<file path="src/rtl/fastclk_pkg.sv">
// fastclk_pkg: shared types and helpers for the external fast-clock monitor.
//   state_t   : qualification FSM states.
//   mode_t    : encoding of the 2-bit fast_clk_sel mode input.
//   COUNT_W   : width of the window and edge counters and of last_count.
//   sat_inc() : saturating increment used by the edge counter.
package fastclk_pkg;

  localparam int unsigned COUNT_W = 16;
  localparam logic [COUNT_W-1:0] COUNT_MAX = '1;

  typedef enum logic [1:0] {
    USE_DIV = 2'b00,
    QUALIFY = 2'b01,
    USE_EXT = 2'b10
  } state_t;

  typedef enum logic [1:0] {
    MODE_AUTO  = 2'b00,
    MODE_DIV   = 2'b01,
    MODE_EXT   = 2'b10,
    MODE_AUTO2 = 2'b11
  } mode_t;

  // Increment by one when inc is set, holding at all-ones instead of wrapping.
  function automatic logic [COUNT_W-1:0] sat_inc(input logic [COUNT_W-1:0] v,
                                                 input logic               inc);
    if (inc && (v != COUNT_MAX)) begin
      return v + 1'b1;
    end
    return v;
  endfunction

endpackage

</file>
<file path="src/rtl/extclk_edgedet.sv">
// extclk_edgedet: brings an asynchronous clock-like input into the clk domain
// through a 2-FF synchroniser and produces a one-cycle pulse per rising edge.
//   clk  : sampling clock.
//   rst  : synchronous, active-high reset; clears all three flops.
//   d    : asynchronous input, treated purely as data.
//   rise : high for one clk cycle when the synchronised value goes 0 -> 1.
module extclk_edgedet (
  input  logic clk,
  input  logic rst,
  input  logic d,
  output logic rise
);

  logic sync1;
  logic sync2;
  logic prev;

  always_ff @(posedge clk) begin
    if (rst) begin
      sync1 <= 1'b0;
      sync2 <= 1'b0;
      prev  <= 1'b0;
    end else begin
      sync1 <= d;
      sync2 <= sync1;
      prev  <= sync2;
    end
  end

  // Taken straight from flops, so the pulse is clean for the counter that
  // consumes it on the following edge (third clk edge after the pin sample).
  assign rise = sync2 & ~prev;

endmodule

</file>
<file path="src/rtl/extclk_monitor.sv">
// extclk_monitor: qualifies an external reference clock by counting its rising
// edges over fixed windows of the system clock, and drives the registered
// select for the fast-clock multiplexer.
//   clk          : system clock.
//   rst          : synchronous, active-high reset.
//   fast_clk_ext : external reference, asynchronous to clk (sampled as data).
//   mode         : 00/11 auto, 01 force divided, 10 force external.
//   fast_clk_sel : registered mux select, 1 = external, 0 = divided.
//   ext_ok       : last completed window had an in-range edge count.
//   last_count   : edge count of the last completed window.
//   window_done  : one-cycle pulse coincident with last_count/ext_ok updates.
module extclk_monitor
  import fastclk_pkg::*;
#(
  parameter int unsigned WINDOW_CYCLES = 50000,
  parameter int unsigned MIN_EDGES     = 6400,
  parameter int unsigned MAX_EDGES     = 6700,
  parameter int unsigned GOOD_WINDOWS  = 4
) (
  input  logic               clk,
  input  logic               rst,
  input  logic               fast_clk_ext,
  input  logic [1:0]         mode,
  output logic               fast_clk_sel,
  output logic               ext_ok,
  output logic [COUNT_W-1:0] last_count,
  output logic               window_done
);

  localparam logic [COUNT_W-1:0] WIN_LAST  = COUNT_W'(WINDOW_CYCLES - 1);
  localparam logic [COUNT_W-1:0] MIN_COUNT = COUNT_W'(MIN_EDGES);
  localparam logic [COUNT_W-1:0] MAX_COUNT = COUNT_W'(MAX_EDGES);
  localparam int unsigned        GCNT_W    = (GOOD_WINDOWS < 2) ? 1 : $clog2(GOOD_WINDOWS + 1);
  localparam logic [GCNT_W-1:0]  GOOD_TGT  = GCNT_W'(GOOD_WINDOWS);

  logic               rise;
  logic [COUNT_W-1:0] win_cnt;
  logic [COUNT_W-1:0] edge_cnt;
  logic [COUNT_W-1:0] eval_cnt;
  logic               eval;
  logic               win_good;

  state_t             state;
  state_t             state_nx;
  logic [GCNT_W-1:0]  good_cnt;
  logic [GCNT_W-1:0]  good_nx;
  logic [GCNT_W-1:0]  good_inc;
  logic               sel_nx;

  extclk_edgedet u_edgedet (
    .clk  (clk),
    .rst  (rst),
    .d    (fast_clk_ext),
    .rise (rise)
  );

  // The value judged on the evaluation cycle already includes an edge seen in
  // that same cycle; the counter then restarts from zero for the next window.
  assign eval     = (win_cnt == WIN_LAST);
  assign eval_cnt = sat_inc(edge_cnt, rise);
  assign win_good = (eval_cnt >= MIN_COUNT) && (eval_cnt <= MAX_COUNT);
  assign good_inc = good_cnt + 1'b1;

  always_comb begin
    state_nx = state;
    good_nx  = good_cnt;
    if (eval) begin
      case (state)
        USE_DIV: begin
          if (win_good) begin
            if (GOOD_WINDOWS <= 1) begin
              state_nx = USE_EXT;
              good_nx  = GOOD_TGT;
            end else begin
              state_nx = QUALIFY;
              good_nx  = GCNT_W'(1);
            end
          end
        end
        QUALIFY: begin
          if (win_good) begin
            good_nx = good_inc;
            if (good_inc >= GOOD_TGT) begin
              state_nx = USE_EXT;
            end
          end else begin
            state_nx = USE_DIV;
            good_nx  = '0;
          end
        end
        USE_EXT: begin
          if (!win_good) begin
            state_nx = USE_DIV;
            good_nx  = '0;
          end
        end
        default: begin
          state_nx = USE_DIV;
          good_nx  = '0;
        end
      endcase
    end
  end

  // Select is registered from the next FSM state so that in auto modes it
  // moves on the very edge that ends the evaluation cycle, while a mode change
  // reaches the output one clock later without touching the FSM.
  always_comb begin
    case (mode_t'(mode))
      MODE_DIV: sel_nx = 1'b0;
      MODE_EXT: sel_nx = 1'b1;
      default:  sel_nx = (state_nx == USE_EXT);
    endcase
  end

  always_ff @(posedge clk) begin
    if (rst) begin
      win_cnt      <= '0;
      edge_cnt     <= '0;
      last_count   <= '0;
      ext_ok       <= 1'b0;
      window_done  <= 1'b0;
      state        <= USE_DIV;
      good_cnt     <= '0;
      fast_clk_sel <= 1'b0;
    end else begin
      window_done  <= eval;
      state        <= state_nx;
      good_cnt     <= good_nx;
      fast_clk_sel <= sel_nx;
      if (eval) begin
        win_cnt    <= '0;
        edge_cnt   <= '0;
        last_count <= eval_cnt;
        ext_ok     <= win_good;
      end else begin
        win_cnt    <= win_cnt + 1'b1;
        edge_cnt   <= eval_cnt;
      end
    end
  end

endmodule

</file>
<file path="config.mk">
export PLATFORM = ihp-sg13g2
export DESIGN_NAME = extclk_monitor
export DESIGN_NICKNAME = d
export VERILOG_FILES = /design/src/rtl/fastclk_pkg.sv /design/src/rtl/extclk_edgedet.sv /design/src/rtl/extclk_monitor.sv
export SDC_FILE = /design/constraint.sdc
export NUM_CORES = 1
export LEC_CHECK = 0
export ABC_AREA = 1
export BUFFER_PORTS_ARGS = -buffer_cell sg13g2_buf_2
export CAP_MARGIN = 0
export CORE_AREA = 24 24 110 155
export CTS_CLUSTER_SIZE = 4
export DETAILED_ROUTE_END_ITERATION = 16
export DIE_AREA = 0 0 134 179
export GPL_ROUTABILITY_DRIVEN = 0
export GPL_TIMING_DRIVEN = 0
export PLACE_DENSITY = 0.68
export SLEW_MARGIN = 10
export SYNTH_ARGS = -nofsm -noshare
export SYNTH_HDL_FRONTEND = slang
export SYNTH_SLANG_ARGS = --single-unit
</file>
<file path="constraint.sdc">
create_clock -name clk -period 2.1 [get_ports clk]
set_clock_uncertainty 0.15 [all_clocks]
set_input_delay 0.105 -clock clk [delete_from_list [all_inputs] [get_ports clk]]
set_output_delay 0.105 -clock clk [all_outputs]
set_load 0.03 [all_outputs]
</file>
==> run summary, run 1 <==
Routed WL per cell -> 18.6 um
# fillers -> 619
RSZ-0062 raised after global routing -> yes
Slew Viols, Final -> 0
TritonCTS buffer count -> 17
Hold endpoint -> u_edgedet.sync2$_SDFF_PP0_
Tmin final -> 2.03 ns
Core area -> 11,000 um^2
Complex-gate fraction of the synthesized area -> 4.44%
Final setup fails -> 0
Ranking of synthesized cells by area -> dfrbpq_1 (54%), nand2_1 (9.7%), nor2_1 (6.8%)
Mapped cell area -> 5310 um^2
HP Class -> flop to flop
Pin count of the biggest net entering global routing -> 17
Top_reg_cell synth -> dfrbpq_1
Worst-Skew Late Latency -> 0.33 ns
Final Hold Viols -> 0
Max Freq -> 0.492 GHz
Lkg Pwr -> 296 nW
Initial antenna violation count -> 0
Simple-gate share of the synthesized area -> 33.1%
Tot Pwr -> 0.00249 W
Worst-Margin Slew -> 0.231 ns
CTS tree -> done
FP Rows -> 34
Ports -> 24
HPWL Detailed -> 6930 um
R2R Path End -> fast_clk_sel$_SDFF_PP0_
Power Density -> 372 nW/um^2
Worst-path clk slew -> 0.03 ns
Mapped Cells -> 354
Sequential share of the synthesized area -> 54.4%
Sequential Area -> 2900 um^2
DR vias -> 2,448
# Max-Cap Violations -> 0
Hold Startpoint -> u_edgedet.sync1$_SDFF_PP0_
Crit Path Max Fanout -> 6
DR iter-0 viols -> 86
Critical Path AT -> 2.10 ns
Most common cell in the netlist -> nand2_1
Crit path kind -> flop to flop
Clk buf depth -> 2
Max-fanout violation count -> 1
Area leader, netlist -> dfrbpq_1
Worst vdd ir -> 2230 uV
Post-route DRC -> 0
Failing checks -> fanout limit
Diodes inserted -> 0
Flop-to-flop setup slack -> 0.07 ns
Tap cells -> 0
DIE AREA -> 24,000 um^2
Largest family of logic cells by synthesized area -> simple AND/OR/NAND/NOR gates
Period utilization -> 96.7%
Sink Count -> 59
Post-route ant nets -> 0
Commonest cells in the synthesized netlist -> nand2_1 (71), dfrbpq_1 (59), nor2_1 (50)
CTS root buf -> buf_4
Worst Setup End Kind -> flop
Drt total wl -> 9050 um
Worst Path Required -> 2.17 ns
DRT Metal2 WL -> 5540 um
Multi-input gate area -> 2180 um^2
Max_slew headroom -> 90.8%
Syn avg cell area -> 15.0 um^2
Crit path launch type -> flop
Top-area cell type share of the netlist area -> 54.4%
Die height -> 179 um
XOR/XNOR share of the synthesized area -> 2.46%
Unique masters post-synth -> 24
Synthesis-to-layout area growth -> 25.9%
Run status -> finished, violations left
I/O Buffers -> 22
Via density -> 5.04
Initial DRT Pass Iterations -> 4
Setup TNS -> 0 ns
Mux cell area share after synthesis -> 0%
Share of cells above drive strength 1 -> 16.7%
Hold path depth -> 1
FF-to-FF path depth -> 14
First-pass GRT wire length -> 14,500 um
Initial core utilization -> 48.1%
Nets -> 488
Horiz. Die Dim -> 134 um
YS warnings -> 1
Metal3 WL -> 3300 um
Number of global-route vias before repair -> 2,388
#FFs+latches synth -> 59
R2R Path Start -> edge_cnt[3]$_SDFF_PP0_
# H-tree levels -> 4
GRT Util Overall -> 5.56%
GR Overflow Total -> 0
Metal4 wirelength from detailed routing -> 215 um
power breakdown:
part | switching [W] | total [W] | internal [W]
Sequential | 0.00000235 | 0.00153 | 0.00153
Combinational | 0.0000354 | 0.0000523 | 0.0000168
Clock | 0.000322 | 0.000901 | 0.000580
Total | 0.000359 | 0.00249 | 0.00213
per-stage QoR:
stage,area (um^2),utilization (%),hold WS (ns),worst slack (ns),cells
4_1_cts,6520,59.0,0.108,0.0277,471
6_report,6680,60.5,0.108,0.0684,486
3_3_place_gp,5930,53.7,0.0995,-0.0375,434
5_1_grt,6680,60.5,0.122,-0.0752,486
2_1_floorplan,5730,-,0.0451,0.324,412
3_5_place_dp,5980,54.2,0.0940,-0.0658,441
per-layer routing:
metal	part of all wire, %	vias to the layer above	global-route usage (%)
Metal1	-	1365	-
Metal2	61	1041	16.0
Metal3	36	42	7.32
Metal4	2.4	0	0
Metal5	0	-	0
layout make-up:
cell class              count  share of cell area (%)
plain buffers               7                   0.760
clock buffers              17                    5.86
clock inverters             5                   0.407
inverters                  43                    3.56
multi-input cells         244                    32.7
flip-flops and latches     59                    43.3
tie cells                  59                    6.41
repair buffers             52                    6.98
registers in the layout (all words and copies together), names as in the netlist:
| register | count |
|---|---|
| last_count | 16 |
| state | 2 |
| window_done | 1 |
| ext_ok | 1 |
| fast_clk_sel | 1 |
| u_edgedet.sync1 | 1 |
| edge_cnt | 16 |
| u_edgedet.sync2 | 1 |
| u_edgedet.prev | 1 |
| win_cnt | 16 |
| good_cnt | 3 |
placed cells by master (no fill, tap or decap), types with 15 or more instances in the layout:
| master | synthesis | layout |
|---|---|---|
| buf_8 | 0 | 16 |
| dfrbpq_1 | 59 | 55 |
| tiehi | 1 | 59 |
| buf_2 | 0 | 24 |
| nand3_1 | 18 | 18 |
| nand2_2 | 10 | 15 |
| nor3_1 | 16 | 16 |
| buf_1 | 7 | 30 |
| nand2_1 | 71 | 66 |
| inv_1 | 42 | 46 |
| o21ai_1 | 20 | 20 |
| nor2_1 | 50 | 47 |
cell families (layout without fill, tap and decap cells):
group           count (synthesis)  count (layout)
compound gates                 26              26
other cells                     1              59
buf+inv                        50             124
xor+xnor                        9               9
flops                          59              59
simple gates                  209             209
worst max-delay path by stage:
stage	startpoint	end	slack, ns	cells past startpoint
floorplan	edge_cnt[3]$_SDFF_PP0_	good_cnt[2]$_SDFFE_PP0P_	0.32	15
global placement	edge_cnt[3]$_SDFF_PP0_	good_cnt[2]$_SDFFE_PP0P_	-0.04	13
detailed placement	edge_cnt[3]$_SDFF_PP0_	good_cnt[2]$_SDFFE_PP0P_	-0.07	14
CTS	edge_cnt[3]$_SDFF_PP0_	good_cnt[2]$_SDFFE_PP0P_	0.03	14
global route	edge_cnt[4]$_SDFF_PP0_	fast_clk_sel$_SDFF_PP0_	-0.08	18
finish	edge_cnt[3]$_SDFF_PP0_	fast_clk_sel$_SDFF_PP0_	0.07	14
critical path: stages (launching register included):
cell and delay, ns:
dfrbpq_2 0.20, nand2_2 0.06, nor2_2 0.10, nand3_1 0.12, nor3_2 0.19, nand3_1 0.18
xnor2_1 0.24, nand3_1 0.15, nand2_2 0.09, nand3_1 0.14, buf_1 0.11, nor2_2 0.06
nor3_1 0.05, nand2_2 0.04, nand2_2 0.03
timing repair:
item,4_1_cts,5_1_grt
pin swaps,2,12
endpoints found under the hold margin,6,0
endpoints found under the setup margin,21,26
setup buffers,3,15
hold buffers,5,0
gates resized for setup,1,18
No activity file was read; power rests on OpenSTA's default activity.
==> inputs of run 2 (changes only) <==
--- a/config.mk
+++ b/config.mk
@@ -8,14 +8,15 @@
 export ABC_AREA = 1
 export BUFFER_PORTS_ARGS = -buffer_cell sg13g2_buf_2
 export CAP_MARGIN = 0
-export CORE_AREA = 24 24 110 155
+export CORE_AREA = 24 24 110 156
 export CTS_CLUSTER_SIZE = 4
 export DETAILED_ROUTE_END_ITERATION = 16
-export DIE_AREA = 0 0 134 179
+export DIE_AREA = 0 0 134 180
 export GPL_ROUTABILITY_DRIVEN = 0
 export GPL_TIMING_DRIVEN = 0
 export PLACE_DENSITY = 0.68
 export SLEW_MARGIN = 10
 export SYNTH_ARGS = -nofsm -noshare
 export SYNTH_HDL_FRONTEND = slang
+export SYNTH_HIERARCHICAL = 1
 export SYNTH_SLANG_ARGS = --single-unit
==> run summary, run 2 <==
Run status -> finished, violations left
Failing checks -> fanout limit
Worst-path clk slew -> 0.03 ns
#FFs+latches synth -> 59
Die height -> 180 um
Diodes inserted -> 0
Most common cell in the netlist -> dfrbpq_1
Commonest non-fill, non-tap cell in the layout -> tiehi
Crit path max-delay family -> simple AND/OR/NAND/NOR gates
Critical-path cell list -> nand2_2, nor2_2, nand3_1, inv_2, nand3_1, xnor2_1, inv_1, nand3_1, nand2_2, nor2_2, nand3_1, nor3_1, nor2_1, nand2_1, nor2b_1
Top-area cell type share of the netlist area -> 53.7%
Power Density -> 371 nW/um^2
Slew Viols, Final -> 0
Slowest stage delay, CP -> 0.20 ns
Ports -> 24
DIE AREA -> 24,100 um^2
Mapped Cells -> 353
Horiz. Die Dim -> 134 um
I/O Buffers -> 23
Worst-Skew Late Latency -> 0.33 ns
Via density -> 4.96
Mapped cell area -> 5390 um^2
Number of global-route vias before repair -> 2,361
HPWL Detailed -> 6760 um
Hold_ws -> 0.101 ns
Registers with the most flip-flops -> edge_cnt (16), last_count (16), win_cnt (16)
Share of cells above drive strength 1 -> 21.5%
Period utilization -> 94.4%
Worst path most repeated cell -> nand3_1
FP Rows -> 34
Final Hold Viols -> 0
Max_slew headroom -> 88.1%
# Max-Cap Violations -> 0
Setup TNS -> 0 ns
Syn avg cell area -> 15.3 um^2
Top_reg_cell synth -> dfrbpq_1
CTS tree -> done
Critical Path AT -> 2.04 ns
Crit path launch type -> flop
Core area -> 11,000 um^2
Initial antenna violation count -> 0
Tap cells -> 0
TritonCTS buffer count -> 17
Flop-to-flop setup slack -> 0.12 ns
Ranking of synthesized cells by area -> dfrbpq_1 (54%), nand2_1 (7.8%), nor2_1 (7.0%)
Sink Count -> 59
Drt total wl -> 8890 um
FF-to-FF path depth -> 15
First-pass GRT wire length -> 14,300 um
Most frequent cells in the layout -> tiehi (59), nand2_1 (55), dfrbpq_1 (55)
DR iter-0 viols -> 129
Clk buf depth -> 2
Post-route DRC -> 0
Levels on crit path -> 15
Worst Setup End Kind -> flop
Initial core utilization -> 48.8%
Routed WL per cell -> 18.6 um
Worst vdd ir -> 3830 uV
Area leader, netlist -> dfrbpq_1
Commonest cells in the synthesized netlist -> dfrbpq_1 (59), nand2_1 (58), nor2_1 (52)
GR Overflow Total -> 0
Crit path buf inv count -> 2
Post-route ant nets -> 0
Crit-path slowest cell -> dfrbpq_2
GRT Util Overall -> 5.37%
Nets -> 480
Tmin final -> 1.98 ns
HP Class -> flop to flop
Max-fanout violation count -> 1
Hold path depth -> 2
Crit path kind -> flop to flop
RSZ-0062 raised after global routing -> yes
Pin count of the biggest net entering global routing -> 17
Final setup fails -> 0
YS warnings -> 4
Synthesis-to-layout area growth -> 24.2%
Initial DRT Pass Iterations -> 4
Max Freq -> 0.504 GHz
Worst Path Required -> 2.16 ns
Unique masters post-synth -> 27
Crit Path Max Fanout -> 4
# H-tree levels -> 4
DR vias -> 2,372
Worst-Margin Slew -> 0.299 ns
Sequential share of the synthesized area -> 53.7%
Lkg Pwr -> 300 nW
CTS root buf -> buf_4
-- run 2: per-layer routing --
layer | GRT usage, % | wire length [um]
Metal4 | 0 | 127
Metal5 | 0 | 0
Metal2 | 15.2 | 5660
Metal3 | 7.07 | 3100
-- run 2: what timing repair did --
| item | 4_1_cts | 5_1_grt |
|---|---|---|
| resized for setup | 0 | 12 |
| endpoints found under the hold margin | 12 | 0 |
| hold buffers | 6 | 0 |
| setup buffers | 0 | 11 |
| endpoints found under the setup margin | 0 | 22 |
-- run 2: area by class of cell --
type | instances | area [um^2]
plain buffers | 6 | 43.5
inverters | 44 | 254
fillers | 612 | 4350
clock inverters | 5 | 27.2
flip-flops and latches | 59 | 2900
multi-input cells | 242 | 2210
clock buffers | 17 | 392
tie cells | 59 | 428
repair buffers | 46 | 434
-- run 2: kinds of logic (layout without fill, tap and decap cells) --
group / Yosys count / after routing / share of synthesized area (%)
flip-flops: 59 / 59 / 53.7
other: 2 / 59 / 0.270
buffers and inverters: 50 / 118 / 5.53
AO/OA/AOI/OAI: 27 / 27 / 4.65
AND/OR/NAND/NOR: 207 / 207 / 33.7
XOR/XNOR: 8 / 8 / 2.16
-- run 2: worst register-to-register path: cells and delay by family, from the launching register on --
family,cells,stage delay [ns]
AND/OR/NAND/NOR,12,1.15
buffers and inverters,2,0.16
flip-flops,1,0.20
XOR/XNOR,1,0.19
-- run 2: final timing paths --
path | from | to
worst min register to register | u_edgedet/sync1$_SDFF_PP0_ | u_edgedet/sync2$_SDFF_PP0_
worst max register to register | edge_cnt[0]$_SDFF_PP0_ | good_cnt[0]$_SDFFE_PP0P_
worst max-delay path | edge_cnt[0]$_SDFF_PP0_ | good_cnt[0]$_SDFFE_PP0P_
worst min-delay path | u_edgedet/sync1$_SDFF_PP0_ | u_edgedet/sync2$_SDFF_PP0_
-- run 2: power breakdown --
group	switching [W]	internal (W)
Combinational	0.0000353	0.0000165
Clock	0.000319	0.000580
Sequential	0.00000296	0.00153
-- run 2: per-stage QoR --
step                      cells  setup slack [ns]  utilization, %  power [W]  instance area, um^2
after global placement      433             0.119            54.4    0.00159                 6010
after global routing        478           -0.0565            60.6    0.00256                 6690
after detailed placement    439             0.106            54.8    0.00159                 6050
final                       478             0.118            60.6    0.00248                 6690
after CTS                   467             0.104            59.5    0.00251                 6570
after floorplan             410             0.365               -    0.00158                 5800
